===== config.mk =====
export PLATFORM = asap7
export DESIGN_NAME = pipe_mmio_ctrl_flat
export DESIGN_NICKNAME = d
export VERILOG_FILES = /design/src/rtl/pipe_mmio_ctrl_if.sv /design/src/rtl/pipe_mmio_ctrl.sv /design/src/flat_wrapper.sv
export SDC_FILE = /design/constraint.sdc
export NUM_CORES = 1
export LEC_CHECK = 0
export ABC_CLOCK_PERIOD_IN_PS = 620
export BUFFER_PORTS_ARGS = -buffer_cell BUFx2_ASAP7_75t_R
export CAP_MARGIN = 25
export CORE_MARGIN = 1
export CORE_UTILIZATION = 58
export CORNER = TC
export DETAILED_ROUTE_END_ITERATION = 8
export PLACE_DENSITY = 0.8
export SETUP_SLACK_MARGIN = 50.0
export SYNTH_ARGS = -nofsm -noshare
export SYNTH_HDL_FRONTEND = slang
export SYNTH_SLANG_ARGS = --single-unit
export TNS_END_PERCENT = 20

===== constraint.sdc =====
# times in ps, capacitances in fF
create_clock -name clock -period 620 [get_ports clock]
set_input_delay 31 -clock clock [delete_from_list [all_inputs] [get_ports clock]]
set_output_delay 31 -clock clock [all_outputs]
set_load 1 [all_outputs]

===== src/rtl/pipe_mmio_ctrl_if.sv =====
// CPU-side MMIO bus between the MEM stage and pipe_mmio_ctrl.
// Carries addr/re/we/wdata from the CPU and the registered load data back.
interface pipe_mmio_ctrl_if;
    logic [7:0]  addr;
    logic        re;
    logic        we;
    logic [31:0] wdata;
    logic [31:0] rdata;

    modport master (
        output addr,
        output re,
        output we,
        output wdata,
        input  rdata
    );

    modport slave (
        input  addr,
        input  re,
        input  we,
        input  wdata,
        output rdata
    );
endinterface


===== src/rtl/pipe_mmio_ctrl.sv =====
// MMIO controller: debounced toggle/event switch registers, CPU output regs
// and a shared round-robin binary-to-BCD converter driving 2-digit displays.
// Ports: clock, reset (sync, active-high), sw (active-low raw switches),
// bus (slave side of the MMIO interface), led (toggle state), hex (segments).
module pipe_mmio_ctrl #(
    parameter int N_SW = 4,
    parameter int N_DISP = 3,
    parameter int DEB_CYCLES = 16,
    parameter logic [N_SW-1:0] TOGGLE_INIT = '0
) (
    input  logic                  clock,
    input  logic                  reset,
    input  logic [N_SW-1:0]       sw,
    pipe_mmio_ctrl_if.slave       bus,
    output logic [N_SW-1:0]       led,
    output logic [14*N_DISP-1:0]  hex
);

    localparam int CW = $clog2(DEB_CYCLES);
    localparam logic [6:0] DASH = 7'b0111111;

    // Switch input path
    logic [N_SW-1:0] sync1;
    logic [N_SW-1:0] sync2;
    logic [N_SW-1:0] stable;
    logic [N_SW-1:0] toggle;
    logic [N_SW-1:0] events;
    logic [N_SW-1:0] hit;
    logic [N_SW-1:0] fall;
    logic [CW-1:0]   cnt [N_SW];

    always_comb begin
        hit  = '0;
        fall = '0;
        for (int i = 0; i < N_SW; i++) begin
            hit[i]  = (sync2[i] != stable[i]) &&
                      (cnt[i] == CW'(DEB_CYCLES - 1));
            fall[i] = hit[i] && !sync2[i];
        end
    end

    always_ff @(posedge clock) begin
        if (reset) begin
            sync1  <= '1;
            sync2  <= '1;
            stable <= '1;
            for (int i = 0; i < N_SW; i++) cnt[i] <= '0;
        end else begin
            sync1 <= sw;
            sync2 <= sync1;
            for (int i = 0; i < N_SW; i++) begin
                if (sync2[i] == stable[i]) begin
                    cnt[i] <= '0;
                end else if (hit[i]) begin
                    stable[i] <= sync2[i];
                    cnt[i]    <= '0;
                end else begin
                    cnt[i] <= cnt[i] + 1'b1;
                end
            end
        end
    end

    // Bus decode
    logic [5:0]        word;
    logic              ev_sel;
    logic              ev_clr;
    logic [31:0]       rd_val;
    logic [31:0]       rdata_q;
    logic [31:0]       outr [N_DISP];
    logic [N_DISP-1:0] wr_sel;
    logic              unused_addr;

    assign word        = bus.addr[7:2];
    assign unused_addr = ^bus.addr[1:0];
    assign ev_sel      = (word == 6'h10);
    assign ev_clr      = bus.re && ev_sel;

    always_comb begin
        rd_val = '0;
        wr_sel = '0;
        for (int i = 0; i < N_SW; i++)
            if (word == 6'(i)) rd_val = {31'b0, toggle[i]};
        if (ev_sel) rd_val = 32'(events);
        for (int j = 0; j < N_DISP; j++) begin
            if (word == 6'(32 + j)) begin
                rd_val    = outr[j];
                wr_sel[j] = bus.we;
            end
        end
    end

    // rd_val comes from pre-edge state, so read+write returns the old value
    always_ff @(posedge clock) begin
        if (reset) begin
            rdata_q <= '0;
            toggle  <= TOGGLE_INIT;
            events  <= '0;
            for (int j = 0; j < N_DISP; j++) outr[j] <= '0;
        end else begin
            if (bus.re) rdata_q <= rd_val;
            toggle <= toggle ^ fall;
            // a press landing with the clear keeps its bit set
            events <= (ev_clr ? '0 : events) | fall;
            for (int j = 0; j < N_DISP; j++)
                if (wr_sel[j]) outr[j] <= bus.wdata;
        end
    end

    assign bus.rdata = rdata_q;
    assign led       = toggle;

    // Converter FSM
    typedef enum logic [1:0] {
        S_LOAD,
        S_SHIFT,
        S_STORE
    } state_t;

    state_t state;
    state_t state_nx;
    logic   do_load;
    logic   do_shift;
    logic   do_store;

    logic [2:0]          ch;
    logic [2:0]          nsh;
    logic [6:0]          bin;
    logic [7:0]          bcd;
    logic [7:0]          adj;
    logic                over;
    logic [31:0]         cur;
    logic [14*N_DISP-1:0] hex_q;

    always_ff @(posedge clock) begin
        if (reset) state <= S_LOAD;
        else       state <= state_nx;
    end

    always_comb begin
        state_nx = state;
        unique case (state)
            S_LOAD:  state_nx = S_SHIFT;
            S_SHIFT: state_nx = (nsh == 3'd6) ? S_STORE : S_SHIFT;
            S_STORE: state_nx = S_LOAD;
            default: state_nx = S_LOAD;
        endcase
    end

    always_comb begin
        do_load  = (state == S_LOAD);
        do_shift = (state == S_SHIFT);
        do_store = (state == S_STORE);
    end

    function automatic logic [6:0] seg(input logic [3:0] d);
        case (d)
            4'd0:    seg = 7'b1000000;
            4'd1:    seg = 7'b1111001;
            4'd2:    seg = 7'b0100100;
            4'd3:    seg = 7'b0110000;
            4'd4:    seg = 7'b0011001;
            4'd5:    seg = 7'b0010010;
            4'd6:    seg = 7'b0000010;
            4'd7:    seg = 7'b1111000;
            4'd8:    seg = 7'b0000000;
            4'd9:    seg = 7'b0010000;
            default: seg = 7'b1111111;
        endcase
    endfunction

    always_comb begin
        cur = '0;
        for (int j = 0; j < N_DISP; j++)
            if (ch == 3'(j)) cur = outr[j];
    end

    // Double-dabble: add 3 to any BCD nibble >= 5 before shifting
    always_comb begin
        adj = bcd;
        if (bcd[3:0] >= 4'd5) adj[3:0] = bcd[3:0] + 4'd3;
        if (bcd[7:4] >= 4'd5) adj[7:4] = bcd[7:4] + 4'd3;
    end

    always_ff @(posedge clock) begin
        if (reset) begin
            ch    <= '0;
            nsh   <= '0;
            bin   <= '0;
            bcd   <= '0;
            over  <= 1'b0;
            hex_q <= '1;
        end else begin
            if (do_load) begin
                bin  <= cur[6:0];
                over <= (cur >= 32'd100);
                bcd  <= '0;
                nsh  <= '0;
            end
            if (do_shift) begin
                {bcd, bin} <= {adj[6:0], bin, 1'b0};
                nsh        <= nsh + 3'd1;
            end
            if (do_store) begin
                for (int j = 0; j < N_DISP; j++) begin
                    if (ch == 3'(j)) begin
                        hex_q[14*j +: 14] <= over ? {DASH, DASH} :
                            {seg(bcd[7:4]), seg(bcd[3:0])};
                    end
                end
                ch <= (ch == 3'(N_DISP - 1)) ? 3'd0 : ch + 3'd1;
            end
        end
    end

    assign hex = hex_q;

endmodule


===== src/flat_wrapper.sv =====
// flat-port wrapper written by rule: the top's interface ports become plain ports
module pipe_mmio_ctrl_flat 
#(
    parameter int N_SW = 4,
    parameter int N_DISP = 3,
    parameter int DEB_CYCLES = 16,
    parameter logic [N_SW-1:0] TOGGLE_INIT = '0
)
  (clock, reset, sw, led, hex, bus_addr, bus_re, bus_we, bus_wdata, bus_rdata);
  pipe_mmio_ctrl_if bus_i ();
  input  logic clock;
  input  logic reset;
  input  logic [N_SW-1:0] sw;
  output logic [N_SW-1:0] led;
  output logic [14*N_DISP-1:0] hex;
  input wire logic [$bits(bus_i.addr)-1:0] bus_addr;
  input wire logic [$bits(bus_i.re)-1:0] bus_re;
  input wire logic [$bits(bus_i.we)-1:0] bus_we;
  input wire logic [$bits(bus_i.wdata)-1:0] bus_wdata;
  output wire logic [$bits(bus_i.rdata)-1:0] bus_rdata;
  assign bus_i.addr = bus_addr;
  assign bus_i.re = bus_re;
  assign bus_i.we = bus_we;
  assign bus_i.wdata = bus_wdata;
  assign bus_rdata = bus_i.rdata;
  pipe_mmio_ctrl #(.N_SW(N_SW), .N_DISP(N_DISP), .DEB_CYCLES(DEB_CYCLES), .TOGGLE_INIT(TOGGLE_INIT)) u_core (.clock(clock), .reset(reset), .sw(sw), .bus(bus_i), .led(led), .hex(hex));
endmodule

**Yosys cells after proc, flatten, opt, wreduce, memory -nomap -nowiden**

Memories as Yosys holds them, arrays and structs flattened. A register that Yosys moved wholly into a read port is not among the register bits.
Cells that the tools add are included.

- Register bits: 118
- Bits in latches: 0
- RAM bits: 112
- Bits in read-only memories: 672
- Memories kept: 8

- $add $sub $neg: 8
- Multipliers: 0
- Div/mod/pow operators: 0
- $lt $le $gt $ge: 3
- Eq/ne operators: 24
- Shift-type cells: 0
- Mux-type cells: 111
- Bitwise operators: 21
- Reductions and logical operators: 25

Memories:

| memory | words | bits a word | read ports | clocked after Yosys merged registers in | write ports | line | source |
|---|---|---|---|---|---|---|---|
| (no name shown) | 16 | 7 | 1 | 1 | 0 | pipe_mmio_ctrl.sv:157 | `case (d)` |
| (no name shown) | 16 | 7 | 1 | 1 | 0 | pipe_mmio_ctrl.sv:157 |  |
| (no name shown) | 16 | 7 | 1 | 1 | 0 | pipe_mmio_ctrl.sv:157 |  |
| (no name shown) | 16 | 7 | 1 | 1 | 0 | pipe_mmio_ctrl.sv:157 |  |
| (no name shown) | 16 | 7 | 1 | 1 | 0 | pipe_mmio_ctrl.sv:157 |  |
| (no name shown) | 16 | 7 | 1 | 1 | 0 | pipe_mmio_ctrl.sv:157 |  |
| +2 memories | -- | -- | -- | -- | -- | -- |  |

Operators with widths:

| cell | number |
|---|---|
| 32-bit two-way mux | 9 |
| 4-bit two-way mux | 27 |
| 1-bit two-way mux | 62 |
| 14-bit two-way mux | 3 |
| 32-bit by 7-bit >= comparator with 1-bit output, second input constant | 1 |
| 6-bit equality test, second input constant | 3 |
| 4-bit by 1-bit adder with 4-bit output, second input constant | 4 |
| 4-bit equality test, second input constant | 4 |
| 8-bit two-way mux | 2 |
| 1-bit bitwise OR | 15 |
| 7-bit two-way mux | 2 |
| 2-bit AND reduction | 7 |
| 6-bit by 2-bit equality test with 1-bit output, second input constant | 2 |
| 3-bit two-way mux | 4 |
| 1-bit logical AND | 9 |
| 4-bit by 3-bit >= comparator with 1-bit output, second input constant | 2 |
| 3-bit by 1-bit adder with 3-bit output, second input constant | 2 |
| 6-bit by 1-bit equality test with 1-bit output, second input constant | 1 |
| 6-bit by 5-bit equality test with 1-bit output, second input constant | 1 |
| 6-bit zero test | 1 |
| 4-bit by 2-bit adder with 4-bit output, second input constant | 1 |
| 1-bit equality test | 4 |
| 1-bit zero test | 4 |
| 1-bit != test | 4 |
| 15 further kinds | 18 |

**Logic depth before layout (Yosys ltp)**

Gate-level depths: netlist of the first run.

- Word-level depth: 9
- Mapped depth: 9
- Gate-level depth less buffers: 6

**Least setup slack after synthesis of the first run**

OpenSTA, ideal clock, no wires.

- Path kind: register to register
- From: register u_core.state[1]
- To: register (tool-made name)
- Setup time: 20.0 ps
- Arrival time: 248.4 ps
- Setup slack: 351.6 ps
- Cell stages (with the launch flop): 9
- Path buffers: 2
- Period minus slack after synthesis: 268.4 ps
- Path through: DFFHQNx1 > BUFx12f > INVx5 > BUFx12f > OR3x1 > OA22x2 > AO21x2 > NAND3x1 > OA31x2

RTL lines:

| element | line | source |
|---|---|---|
| from (decl) | pipe_mmio_ctrl.sv:120 | `state_t state;` |
| from (signal assigned) | pipe_mmio_ctrl.sv:137 | `else state <= state_nx;` |

**Worst setup path after layout of the first run**

- From: register u_core.ch[0]
- To: register u_core.hex_q[21], in the netlist u_core.hex[21]

- Word-level cells in the longest chain between the ends: 2

Ends and longest elaborated chain:

| element | line | source |
|---|---|---|
| from (decl) | pipe_mmio_ctrl.sv:126 | `logic [2:0] ch;` |
| from (signal assigned) | pipe_mmio_ctrl.sv:211 | `ch <= (ch == 3'(N_DISP - 1)) ? 3'd0 : ch + 3'd1;` |
| 3-bit by 1-bit equality test with 1-bit output | pipe_mmio_ctrl.sv:206 | `if (ch == 3'(j)) begin` |
| 2-bit AND reduction (no source line) | -- |  |
| to (signal, indexed assignment) | pipe_mmio_ctrl.sv:207 | `hex_q[14*j +: 14] <= over ? {DASH, DASH} :` |
| to (decl) | pipe_mmio_ctrl.sv:133 | `logic [14*N_DISP-1:0] hex_q;` |

Every way passes these cells.
A chain may end at the register's enable or synchronous reset.

==> impl_results.md, run 1 <==
* Mapped Area at ~160 µm²
* Pleak at around 190 nW
* Largest net degree at the start of global routing at slightly above 80
* Clock Tree Buf Depth at 3
* Total gr overflow at 0
* Final nets at 1556
* Mean Syn Cell Area at about 0.13 µm²
* Worst-margin pin slew at 253 ps
* Die Ht at about 19 µm
* Worst EP arrival at just over 500 ps
* Place WS at around 200 ps
* Required time of the critical path at 707 ps
* CP max FO at 28
* M4 WL at about 420 µm
* Final GP Congestion at 0.568
* Pwr/cell area at slightly above 5000 nW/µm²
* TritonCTS clock tree: built
* Switch share at 0.218
* Min-delay worst type: in2reg
* RSZ-0062 raised after global routing: no
* Hpwl dp at between 2 and 2.5 mm
* Syn Inst Count at 1288
* Worst setup SP type: register
* Routed wl M3 at around 1.7 mm
* Root Buffer: BUFx4
* Async SR Flop Fraction at 0
* Via count at roughly 12000
* Max-capacitance violation count at 0
* Top Metal Used: M5
* Cell variety after synth at 43
* DRC errors left at 0
* Postcts setup bufs at 0
* Crit path time final at 429 ps
* CORE AREA at between 200 and 300 µm²
* Port Buf Inserts at approximately 120
* Reg clk slew, reported paths at 16 ps
* Post-route ant nets at 0
* Detailed Route WL at 3.40 mm
* Register area share after synthesis at 0.435
* Starting Density at 0.594
* Setup Viol. Count Final at 0
* Global-route wire length before repair at around 5.4 mm
* M2 WL at around 1.2 mm
* DIE WIDTH at ~19 µm
* Pins Over Slew Limit at 0
* CP endpoint kind: register
* Share of power burned in the clock network at 0.433
* Clock latency on the worst-skew pair at about 100 ps
* Status: finished, final reports clean
* Number of vias per cell at 7.35
* First-pass DRT Iterations at 4
* Net count of the mapped netlist at approximately 1300
* Setup slack after layout at ~190 ps
* P_sw at 0.207 mW
* N_diodes at 0
* Clk_skew at between 8 and 9 ps
* Setup TNS at 0 ps
* Slew HR at 0.208
* Row count at 61
* Tcrit/Tclk final at 0.692
* Wire per inst at between 2 and 2.5 µm
* Post-CTS Resized at 0
* Synth Flop Type: DFFHQNx1
* Sequential power share at 0.500
* CTS sink count at ~240
* Hold Vio Cnt, Final at 0
* Top-level port count at 126
* Register bit total from synthesis at about 240
* H-tree levels at 1
* F_max at 2330 MHz
* Die ar. at roughly 350 µm²
* Share of cells above drive strength 1 at 0.357
* Fill cells at between 1000 and 1500
* Part of the power in combinational logic at 0.067
* Gr usage total at 0.115
* Crit path kind: reg2reg
* Initial DRC Count at 368
* Synth warnings at 1
* CTS buffer count at 30
* Layout area overhead at 15.0%
* Vias in the first global route at 11200
* Peak VDD IR at 2.14 mV
* Pint at around 0.75 mW
## kinds of logic (layout without fill, tap and decap cells)
logic type                count (synthesis)  count (layout)  synth area share
AOI/OAI and AO/OA                       310             310             0.212
xor gates and xnor gates                 15              15            0.0147
buffers and inverters                   305             548             0.106
DFF                                     244             244             0.435
and+or+nand+nor                         414             414             0.233
## cell usage after synthesis (2+ instances only)
cell / count / area [µm²]
AND3x1: 161 / 14.1
AO21x2: 35 / 3.57
AND2x2: 27 / 2.36
NAND3x2: 3 / 0.875
NAND3x1: 2 / 0.321
BUFx12f: 2 / 0.525
XOR2x2: 8 / 1.28
AOI21x1: 6 / 0.700
BUFx4f: 4 / 0.467
BUFx6f: 8 / 1.17
OA21x2: 25 / 2.55
OA222x2: 30 / 5.25
INVx2: 2 / 0.117
AND4x1: 19 / 1.94
XNOR2x2: 7 / 1.12
BUFx2: 63 / 4.59
OA211x2: 47 / 5.48
INVx1: 213 / 9.32
AO21x1: 125 / 10.9
OAI21x1: 9 / 1.05
OR2x2: 14 / 1.22
OR3x1: 45 / 3.94
BUFx3: 12 / 1.05
OA22x2: 3 / 0.437
AND2x4: 3 / 0.437
NAND2x2: 2 / 0.292
OR4x1: 8 / 0.816
AO32x1: 5 / 0.583
OA31x2: 2 / 0.437
OAI22x1: 11 / 1.60
AOI211x1: 9 / 1.57
DFFHQNx1: 244 / 71.2
AND5x1: 5 / 0.583
NAND2x1: 106 / 9.27
NOR2x1: 14 / 1.22
AND4x2: 2 / 0.233
## per-stage QoR
| stage | hold WS [ps] | instances | power, mW | utilization | instance area (µm²) |
|---|---|---|---|---|---|
| finish | 6.08 | 1653 | 0.953 | 0.683 | 188 |
| global route | 0.932 | 1653 | 0.973 | 0.683 | 188 |
| CTS | 0.0203 | 1647 | 0.953 | 0.681 | 188 |
| detailed placement | 46.8 | 1452 | 0.542 | 0.614 | 169 |
| global placement | 46.7 | 1452 | 0.541 | 0.614 | 169 |
| floorplan | 30.7 | 1288 | 0.529 | - | 164 |
## area by class of cell
class | count | area [µm²] | area share
Clock buffer | 54 | 8.15 | 0.0433
Clock inverter | 1 | 0.321 | 0.00170
Inverter | 216 | 9.56 | 0.0508
Multi-Input combinational cell | 739 | 75.2 | 0.399
Sequential cell | 244 | 71.2 | 0.378
Tap cell | 122 | 3.56 | 0.0189
Timing Repair Buffer | 277 | 20.4 | 0.108
## final timing paths
path,slack [ps],cells past startpoint,startpoint,end
max,191,5,u_core.ch[0],u_core.hex[21]
min,6,5,sw[0],u_core.sync1[0]
max reg2reg,191,5,u_core.ch[0],u_core.hex[21]
min reg2reg,47,1,u_core.sync1[3],u_core.sync2[3]
## what timing repair did
item	4_1_cts	5_1_grt
setup endpoints to repair	0	0
endpoints found under the hold margin	110	9
hold buffers	140	6
## placed cells by master (no fill, tap or decap), types with 3 or more instances in the layout
cell      instances
BUFx2           277
DFFHQNx1        244
INVx1           212
AND3x1          161
AO21x1          125
NAND2x1         106
OA211x2          47
OR3x1            45
AO21x2           35
OA222x2          30
BUFx8            28
AND2x2           27
OA21x2           25
AND4x1           19
NOR2x1           14
OR2x2            14
OAI22x1          11
AOI211x1          9
OAI21x1           9
OR4x1             8
XOR2x2            8
BUFx4f            8
XNOR2x2           7
BUFx10            7
BUFx3             7
AOI21x1           6
AO32x1            5
AND5x1            5
AND2x4            3
NAND3x2           3
OA22x2            3
BUFx4             3
## power groups by stage
stage	registers (mW)	logic [mW]	clock network, mW
after floorplan	0.491	0.0379	0
after CTS	0.476	0.0625	0.415
final	0.476	0.0639	0.413
after global placement	0.491	0.0504	0
after global routing	0.476	0.0668	0.430
after detailed placement	0.491	0.0506	0
## state kept, by name, indices dropped and copies added, names as in the netlist, named ones only
| register | count |
|---|---|
| u_core.sync1 | 4 |
| u_core.ch | 3 |
| u_core.over | 1 |
| u_core.bcd | 8 |
| u_core.hex | 42 |
| u_core.events | 4 |
| u_core.nsh | 3 |
| u_core.bus.rdata | 32 |
| u_core.led | 4 |
| u_core.sync2 | 4 |
| u_core.cnt | 16 |
| u_core.outr | 96 |
| u_core.stable | 4 |
| u_core.bin | 7 |
| u_core.state | 2 |
## layer usage
layer,vias up,track usage
M7,-,0
M1,4791,-
M2,6378,0.276
M3,876,0.236
M6,0,0
M4,105,0.0308
M5,0,0.0187
## critical path, stage by stage, from the launching register on
cell      delay, ps
DFFHQNx1        103
INVx1            76
NAND2x1          42
OR3x1           115
OR3x1            42
AO21x1           18
(Power assumes the default switching activity.)
==> run 2, diff against run 1 <==
--- a/config.mk
+++ b/config.mk
@@ -5,7 +5,7 @@
 export SDC_FILE = /design/constraint.sdc
 export NUM_CORES = 1
 export LEC_CHECK = 0
-export ABC_CLOCK_PERIOD_IN_PS = 620
+export ABC_CLOCK_PERIOD_IN_PS = 426
 export BUFFER_PORTS_ARGS = -buffer_cell BUFx2_ASAP7_75t_R
 export CAP_MARGIN = 25
 export CORE_MARGIN = 1
==> constraint.sdc (replaced) <==
# times in ps, capacitances in fF
create_clock -name clock -period 426 [get_ports clock]
set_input_delay 21.3 -clock clock [delete_from_list [all_inputs] [get_ports clock]]
set_output_delay 21.3 -clock clock [all_outputs]
set_load 1 [all_outputs]
==> run 2 against run 1 <==
Net effect:
- utilization decreased by 0.069 points
- via count increased by 0.43%
- register-to-register slack got worse by 78 ps
- first-iteration DRC count decreased by 18%
- critical endpoint is now u_core.outr[0][2]
- largest cell class unchanged
- highest routed layer unchanged
==> impl_results.md, run 2 (synthesized netlist as in run 1, its figures left out) <==
* Gr usage total at 0.114 (-0.000606)
* Wire per inst at 2.06 µm (+0.16%)
* Die ar. at 353 µm² (unchanged)
* Crit path kind: in2reg
* Routed wl M3 at 1.68 mm (+0.96%)
* Pwr/cell area at 6900 nW/µm² (+36%)
* Final nets at 1572 (+1.0%)
* CORE AREA at 276 µm² (unchanged)
* Clk_skew at 7.02 ps (-1.21 ps)
* CP max FO at 101 (+260%)
* Root Buffer: BUFx4
* Commonest cells after routing, fill and taps aside: BUFx2, DFFHQNx1, INVx1
* Clock latency on the worst-skew pair at 99 ps (-3 ps)
* Status: finished, final reports clean
* Clock Tree Buf Depth at 3 (unchanged)
* Setup TNS at 0 ps (unchanged)
* Max reg flops at 96 (unchanged)
* Crit path cell chain: BUFx2 > BUFx2 > BUFx2 > BUFx2 > INVx3 > BUFx10 > OAI21x1 > BUFx6f > AND3x1 > BUFx2 > AO21x1
* Total gr overflow at 0 (unchanged)
* Hold Vio Cnt, Final at 0 (unchanged)
* Crit path time final at between 300 and 400 ps
* Row count at 61 (unchanged)
* Crit path largest cell delay at 84 ps (-31 ps)
* CP endpoint kind: register
* Slew HR at 0.354 (+0.146)
* Post-route ant nets at 0 (unchanged)
* Starting Density at 0.594 (unchanged)
* M4 WL at 369 µm (-11%)
* Via count at 12200 (+0.43%)
* Largest net degree at the start of global routing at 102 (+24%)
* Required time of the critical path at 514 ps (-193 ps)
* Hpwl dp at 2.18 mm (+3.1%)
* Top Metal Used: M5
* Vias in the first global route at 11100 (-0.18%)
* Global-route wire length before repair at 5.36 mm (-0.96%)
* Peak VDD IR at 3.12 mV (+46%)
* Initial DRC Count at 302 (-18%)
* Tcrit/Tclk final at 0.767
* Min-delay worst type: in2reg
* First-pass DRT Iterations at 4 (unchanged)
* DIE WIDTH at 18.8 µm (unchanged)
* Max-capacitance violation count at 0 (unchanged)
* M2 WL at 1.27 mm (+3.1%)
* Detailed Route WL at 3.42 mm (+0.82%)
* N_diodes at 0 (unchanged)
* F_max at approximately 3100 MHz
* Fin util at 0.682 (-0.000688)
* Post-CTS Resized at 0 (unchanged)
* Top-level port count at 126 (unchanged)
* Die Ht at 18.8 µm (unchanged)
* Pins Over Slew Limit at 0 (unchanged)
* Most common cell after layout, fill and taps aside: BUFx2
* Layout area overhead at 14.9%
* Post-layout instance area at 188 µm² (-0.10%)
* Pleak at 188 nW (about the same)
* RSZ-0062 raised after global routing: no
* CTS sink count at 244 (unchanged)
* Final GP Congestion at 0.560 (-1.3%)
* Largest Register: u_core.outr
* Worst setup SP type: input port
* H-tree levels at 1 (unchanged)
* Worst EP arrival at 414 ps (-102 ps)
* Number of vias per cell at 7.33 (-0.24%)
* Worst-margin pin slew at 207 ps (-46.7 ps)
* Reg clk slew, reported paths at 16 ps (about the same)
* Pwr Total at 1.30 mW (+36%)
* DRC errors left at 0 (unchanged)
* Crit path top cell by count: BUFx2
* TritonCTS clock tree: built
* CTS buffer count at 29 (-3.3%)
* Share of cells above drive strength 1 at 0.362 (+0.00458)
* Port Buf Inserts at 123 (unchanged)
* Slowest cell on the critical path: OAI21x1
* Dpl cell area at 170 µm² (+0.64%)
* Setup Viol. Count Final at 0 (unchanged)
* Postcts setup bufs at 0 (unchanged)
-- run 2: area by class of cell --
cell class	count	area, µm²
Sequential cell	244	71.2
Clock inverter	1	0.0729
Inverter	216	9.56
Multi-Input combinational cell	739	75.2
Clock buffer	48	6.55
Tap cell	122	3.56
Fill cell	1317	87.6
Timing Repair Buffer	294	22.0
-- run 2: path summary, 6_finish.rpt --
check	from	end	slack (ps)	cells past startpoint
max	reset	u_core.outr[0][2]	99	11
min	bus_addr[5]	u_core.bus.rdata[0]	5	6
max reg2reg	u_core.ch[2]	u_core.hex[22]	113	5
min reg2reg	u_core.sync1[2]	u_core.sync2[2]	47	1
-- run 2: worst max-delay path: cells and delay by family --
family,cells,cell delay (ps)
buffers and inverters,8,194
AOI/OAI and AO/OA,2,106
and+or+nand+nor,1,23
-- run 2: metal layers --
metal / vias to the layer above / global-route usage
M5: 0 / 0.0206
M7: - / 0
M1: 4818 / -
M2: 6478 / 0.271
M3: 808 / 0.241
M4: 98 / 0.0242
M6: 0 / 0
-- run 2: metrics by stage --
stage	std cells	setup WS, ps	hold WS [ps]
floorplan	1288	158	21.0
CTS	1664	115	1.96
global placement	1461	104	47.6
detailed placement	1461	102	46.8
finish	1664	99.5	5.30
global route	1664	102	1.73
-- run 2: report_power, final --
| part | leakage, nW | internal [mW] | switching (mW) |
|---|---|---|---|
| sequential | 53.3 | 0.689 | 0.00484 |
| clock | 8.45 | 0.277 | 0.233 |
| combinational | 126 | 0.0432 | 0.0520 |
| total | 188 | 1.01 | 0.289 |
-- run 2: timing repair --
action / in CTS / in global routing
endpoints found under the hold margin: 118 / 0
hold buffers: 154 / 0
endpoints found under the setup margin: 0 / 0
==> run 3, diff against run 2 <==
--- a/config.mk
+++ b/config.mk
@@ -5,14 +5,14 @@
 export SDC_FILE = /design/constraint.sdc
 export NUM_CORES = 1
 export LEC_CHECK = 0
-export ABC_CLOCK_PERIOD_IN_PS = 426
+export ABC_CLOCK_PERIOD_IN_PS = 280
 export BUFFER_PORTS_ARGS = -buffer_cell BUFx2_ASAP7_75t_R
 export CAP_MARGIN = 25
 export CORE_MARGIN = 1
-export CORE_UTILIZATION = 58
+export CORE_UTILIZATION = 54
 export CORNER = TC
 export DETAILED_ROUTE_END_ITERATION = 8
-export PLACE_DENSITY = 0.8
+export PLACE_DENSITY = 0.78
 export SETUP_SLACK_MARGIN = 50.0
 export SYNTH_ARGS = -nofsm -noshare
 export SYNTH_HDL_FRONTEND = slang
==> constraint.sdc (replaced) <==
# times in ps, capacitances in fF
create_clock -name clock -period 280 [get_ports clock]
set_input_delay 14 -clock clock [delete_from_list [all_inputs] [get_ports clock]]
set_output_delay 14 -clock clock [all_outputs]
set_load 1 [all_outputs]
==> run 3 against run 2 <==
Net effect:
- clock-buffer cell count shrank 3
- sequential power grew 53%
- non-clock buffer count grew 104
- clock power grew 55%
- critical path depth is the same
- design area grew 5.1%
- sequential share of layout area shrank 1.8 points
- highest routed layer unchanged
==> impl_results.md, run 3 (synthesized netlist as in run 1, its figures left out) <==
* H-tree levels at 1 (unchanged)
* Max reg flops at 96 (unchanged)
* Crit path time final at approximately 270 ps
* Top-level port count at 126 (unchanged)
* Min-delay worst type: in2reg
* First-pass DRT Iterations at 4 (unchanged)
* Worst-margin pin slew at 168 ps (-38.9 ps)
* Slew HR at 0.475 (+0.122)
* Starting Density at 0.546 (-0.0472)
* CTS sink count at 244 (unchanged)
* Switch share at 0.223 (+0.000589)
* Hold Vio Cnt, Final at 0 (unchanged)
* Pwr/cell area at 10100 nW/µm² (+47%)
* Via count at 12900 (+5.4%)
* CP Buf/Inv Count at 8 (unchanged)
* Max-capacitance violation count at 0 (unchanged)
* Layout area overhead at 20.8%
* TritonCTS clock tree: built
* Part of the power in combinational logic at 0.079 (+0.006)
* Root Buffer: BUFx4
* Post-route ant nets at 0 (unchanged)
* Total gr overflow at 0 (unchanged)
* CORE AREA at 300 µm² (+8.6%)
* F_max at about 3700 MHz
* Final GP Congestion at 0.573 (+2.3%)
* CP max FO at 84 (-17%)
* DIE WIDTH at 19.4 µm (+3.3%)
* Port Buf Inserts at 123 (unchanged)
* Row count at 64 (+4.9%)
* Clock latency on the worst-skew pair at 100 ps (about the same)
* Status: finished, final reports clean
* Largest Register: u_core.outr
* Die Ht at 19.4 µm (+3.3%)
* Required time of the critical path at 365 ps (-149 ps)
* Vias in the first global route at 11700 (+5.1%)
* M2 WL at 1.34 mm (+5.8%)
* Sequential power share at 0.527 (-0.007)
* Setup TNS at 0 ps (unchanged)
* M4 WL at 443 µm (+20%)
* Number of vias per cell at 7.26 (-1.1%)
* Initial DRC Count at 298 (-1.3%)
* Die ar. at 377 µm² (+6.6%)
* Detailed Route WL at 3.74 mm (+9.1%)
* Clock Tree Buf Depth at 3 (unchanged)
* Tcrit/Tclk final at 0.962
* Commonest cells after routing, fill and taps aside: BUFx2, DFFHQNx1, INVx1
* Post-Place Cells at 1492 (+2.1%)
* Pint at 1.55 mW (+54%)
* DRC errors left at 0 (unchanged)
* Share of cells above drive strength 1 at 0.406 (+0.0439)
* Post-layout instance area at 198 µm² (+5.1%)
* Worst setup SP type: input port
* Pins Over Slew Limit at 0 (unchanged)
* Clk_skew at 7.35 ps (+0.327 ps)
* Hpwl dp at 2.29 mm (+5.2%)
* Worst EP arrival at 354 ps (-60 ps)
* Crit path largest cell delay at 47 ps (-37 ps)
* Post-route insts no fill at 1772 (+6.5%)
* Global-route wire length before repair at 5.80 mm (+8.1%)
* Pleak at 206 nW (+9.3%)
* Crit path top cell by count: BUFx2
* Crit path cell chain: BUFx2 > BUFx2 > BUFx2 > BUFx2 > INVx3 > AND4x2 > BUFx10 > AND3x1 > BUFx2 > AO21x1 > BUFx2
* CP endpoint kind: register
* N_diodes at 0 (unchanged)
* Peak VDD IR at 3.33 mV (+6.5%)
* CTS buffer count at 29 (unchanged)
* Routed wl M3 at 1.84 mm (+9.5%)
* Slowest cell on the critical path: AND4x2
* Gr usage total at 0.115 (+0.000395)
* Most common cell after layout, fill and taps aside: BUFx2
* P_sw at 0.447 mW (+55%)
* Largest net degree at the start of global routing at 85 (-17%)
* Share of power burned in the clock network at 0.393 (about the same)
* Reg clk slew, reported paths at 16 ps (about the same)
* Setup Viol. Count Final at 0 (unchanged)
* Wire per inst at 2.11 µm (+2.5%)
* CP delay by family, top: buffers and inverters
* Dpl cell area at 173 µm² (+1.7%)
* RSZ-0062 raised after global routing: yes
* Crit path kind: in2reg
* Final nets at 1677 (+6.7%)
[run 3: cell types whose count changed in the layout (fill, tap and decap cells not counted), sizes merged]
cell,before,now
BUF,342,443
AND4,21,22
[run 3: metrics by stage]
step	hold slack, ps	power, mW	worst slack [ps]	utilization
floorplan	12.5	1.17	19.4	-
detailed placement	40.7	1.21	11.2	0.578
global placement	40.5	1.21	13.1	0.578
global route	0.174	2.04	9.32	0.660
CTS	-11.1	2.00	17.3	0.653
finish	3.20	2.00	10.6	0.660
[run 3: final timing paths]
check                        from                 to  slack (ps)  cells after the start
setup reg to reg     u_core.ch[1]        u_core.over          14                      6
setup / recovery            reset  u_core.outr[0][5]          11                     11
hold reg to reg   u_core.sync1[3]    u_core.sync2[3]          44                      1
hold / removal       bus_wdata[8]  u_core.outr[0][8]           3                      6
[run 3: tightest hold or removal path, delay by kind of cell]
kind	cells	cell delay [ps]
simple gates	1	15
compound gates	1	17
buf+inv	4	69
[run 3: power groups by stage]
stage                     combinational, mW  sequential [mW]  clock, mW
final                                 0.159             1.06      0.788
after global routing                  0.165             1.05      0.823
after CTS                             0.153             1.06      0.786
after detailed placement              0.119             1.09          0
after global placement                0.118             1.09          0
after floorplan                      0.0838             1.09          0
[run 3: timing repair]
action                                  in CTS  in global routing
hold endpoints to repair                   118                  6
setup buffers                                2                 17
hold buffers                               208                  5
gates cloned                                 1                  1
gates resized for setup                     10                  7
endpoints found under the setup margin      67                102
pin swaps                                    5                 17
[run 3: area by class of cell]
class / count / area [µm²]
well taps: 128 / 3.73
inverters: 216 / 9.62
multi-input cells: 740 / 75.6
clock buffers: 45 / 6.55
flip-flops and latches: 244 / 71.2
repair buffers: 398 / 31.0
clock inverters: 1 / 0.0729
fillers: 1428 / 102
[run 3: routing by layer]
layer,GRT usage,vias up,part of all wire
M5,0.0246,0,0.029
M1,-,5029,-
M2,0.271,6756,0.36
M4,0.0225,128,0.12
M6,0,0,0
M7,0,-,0
M3,0.238,944,0.49
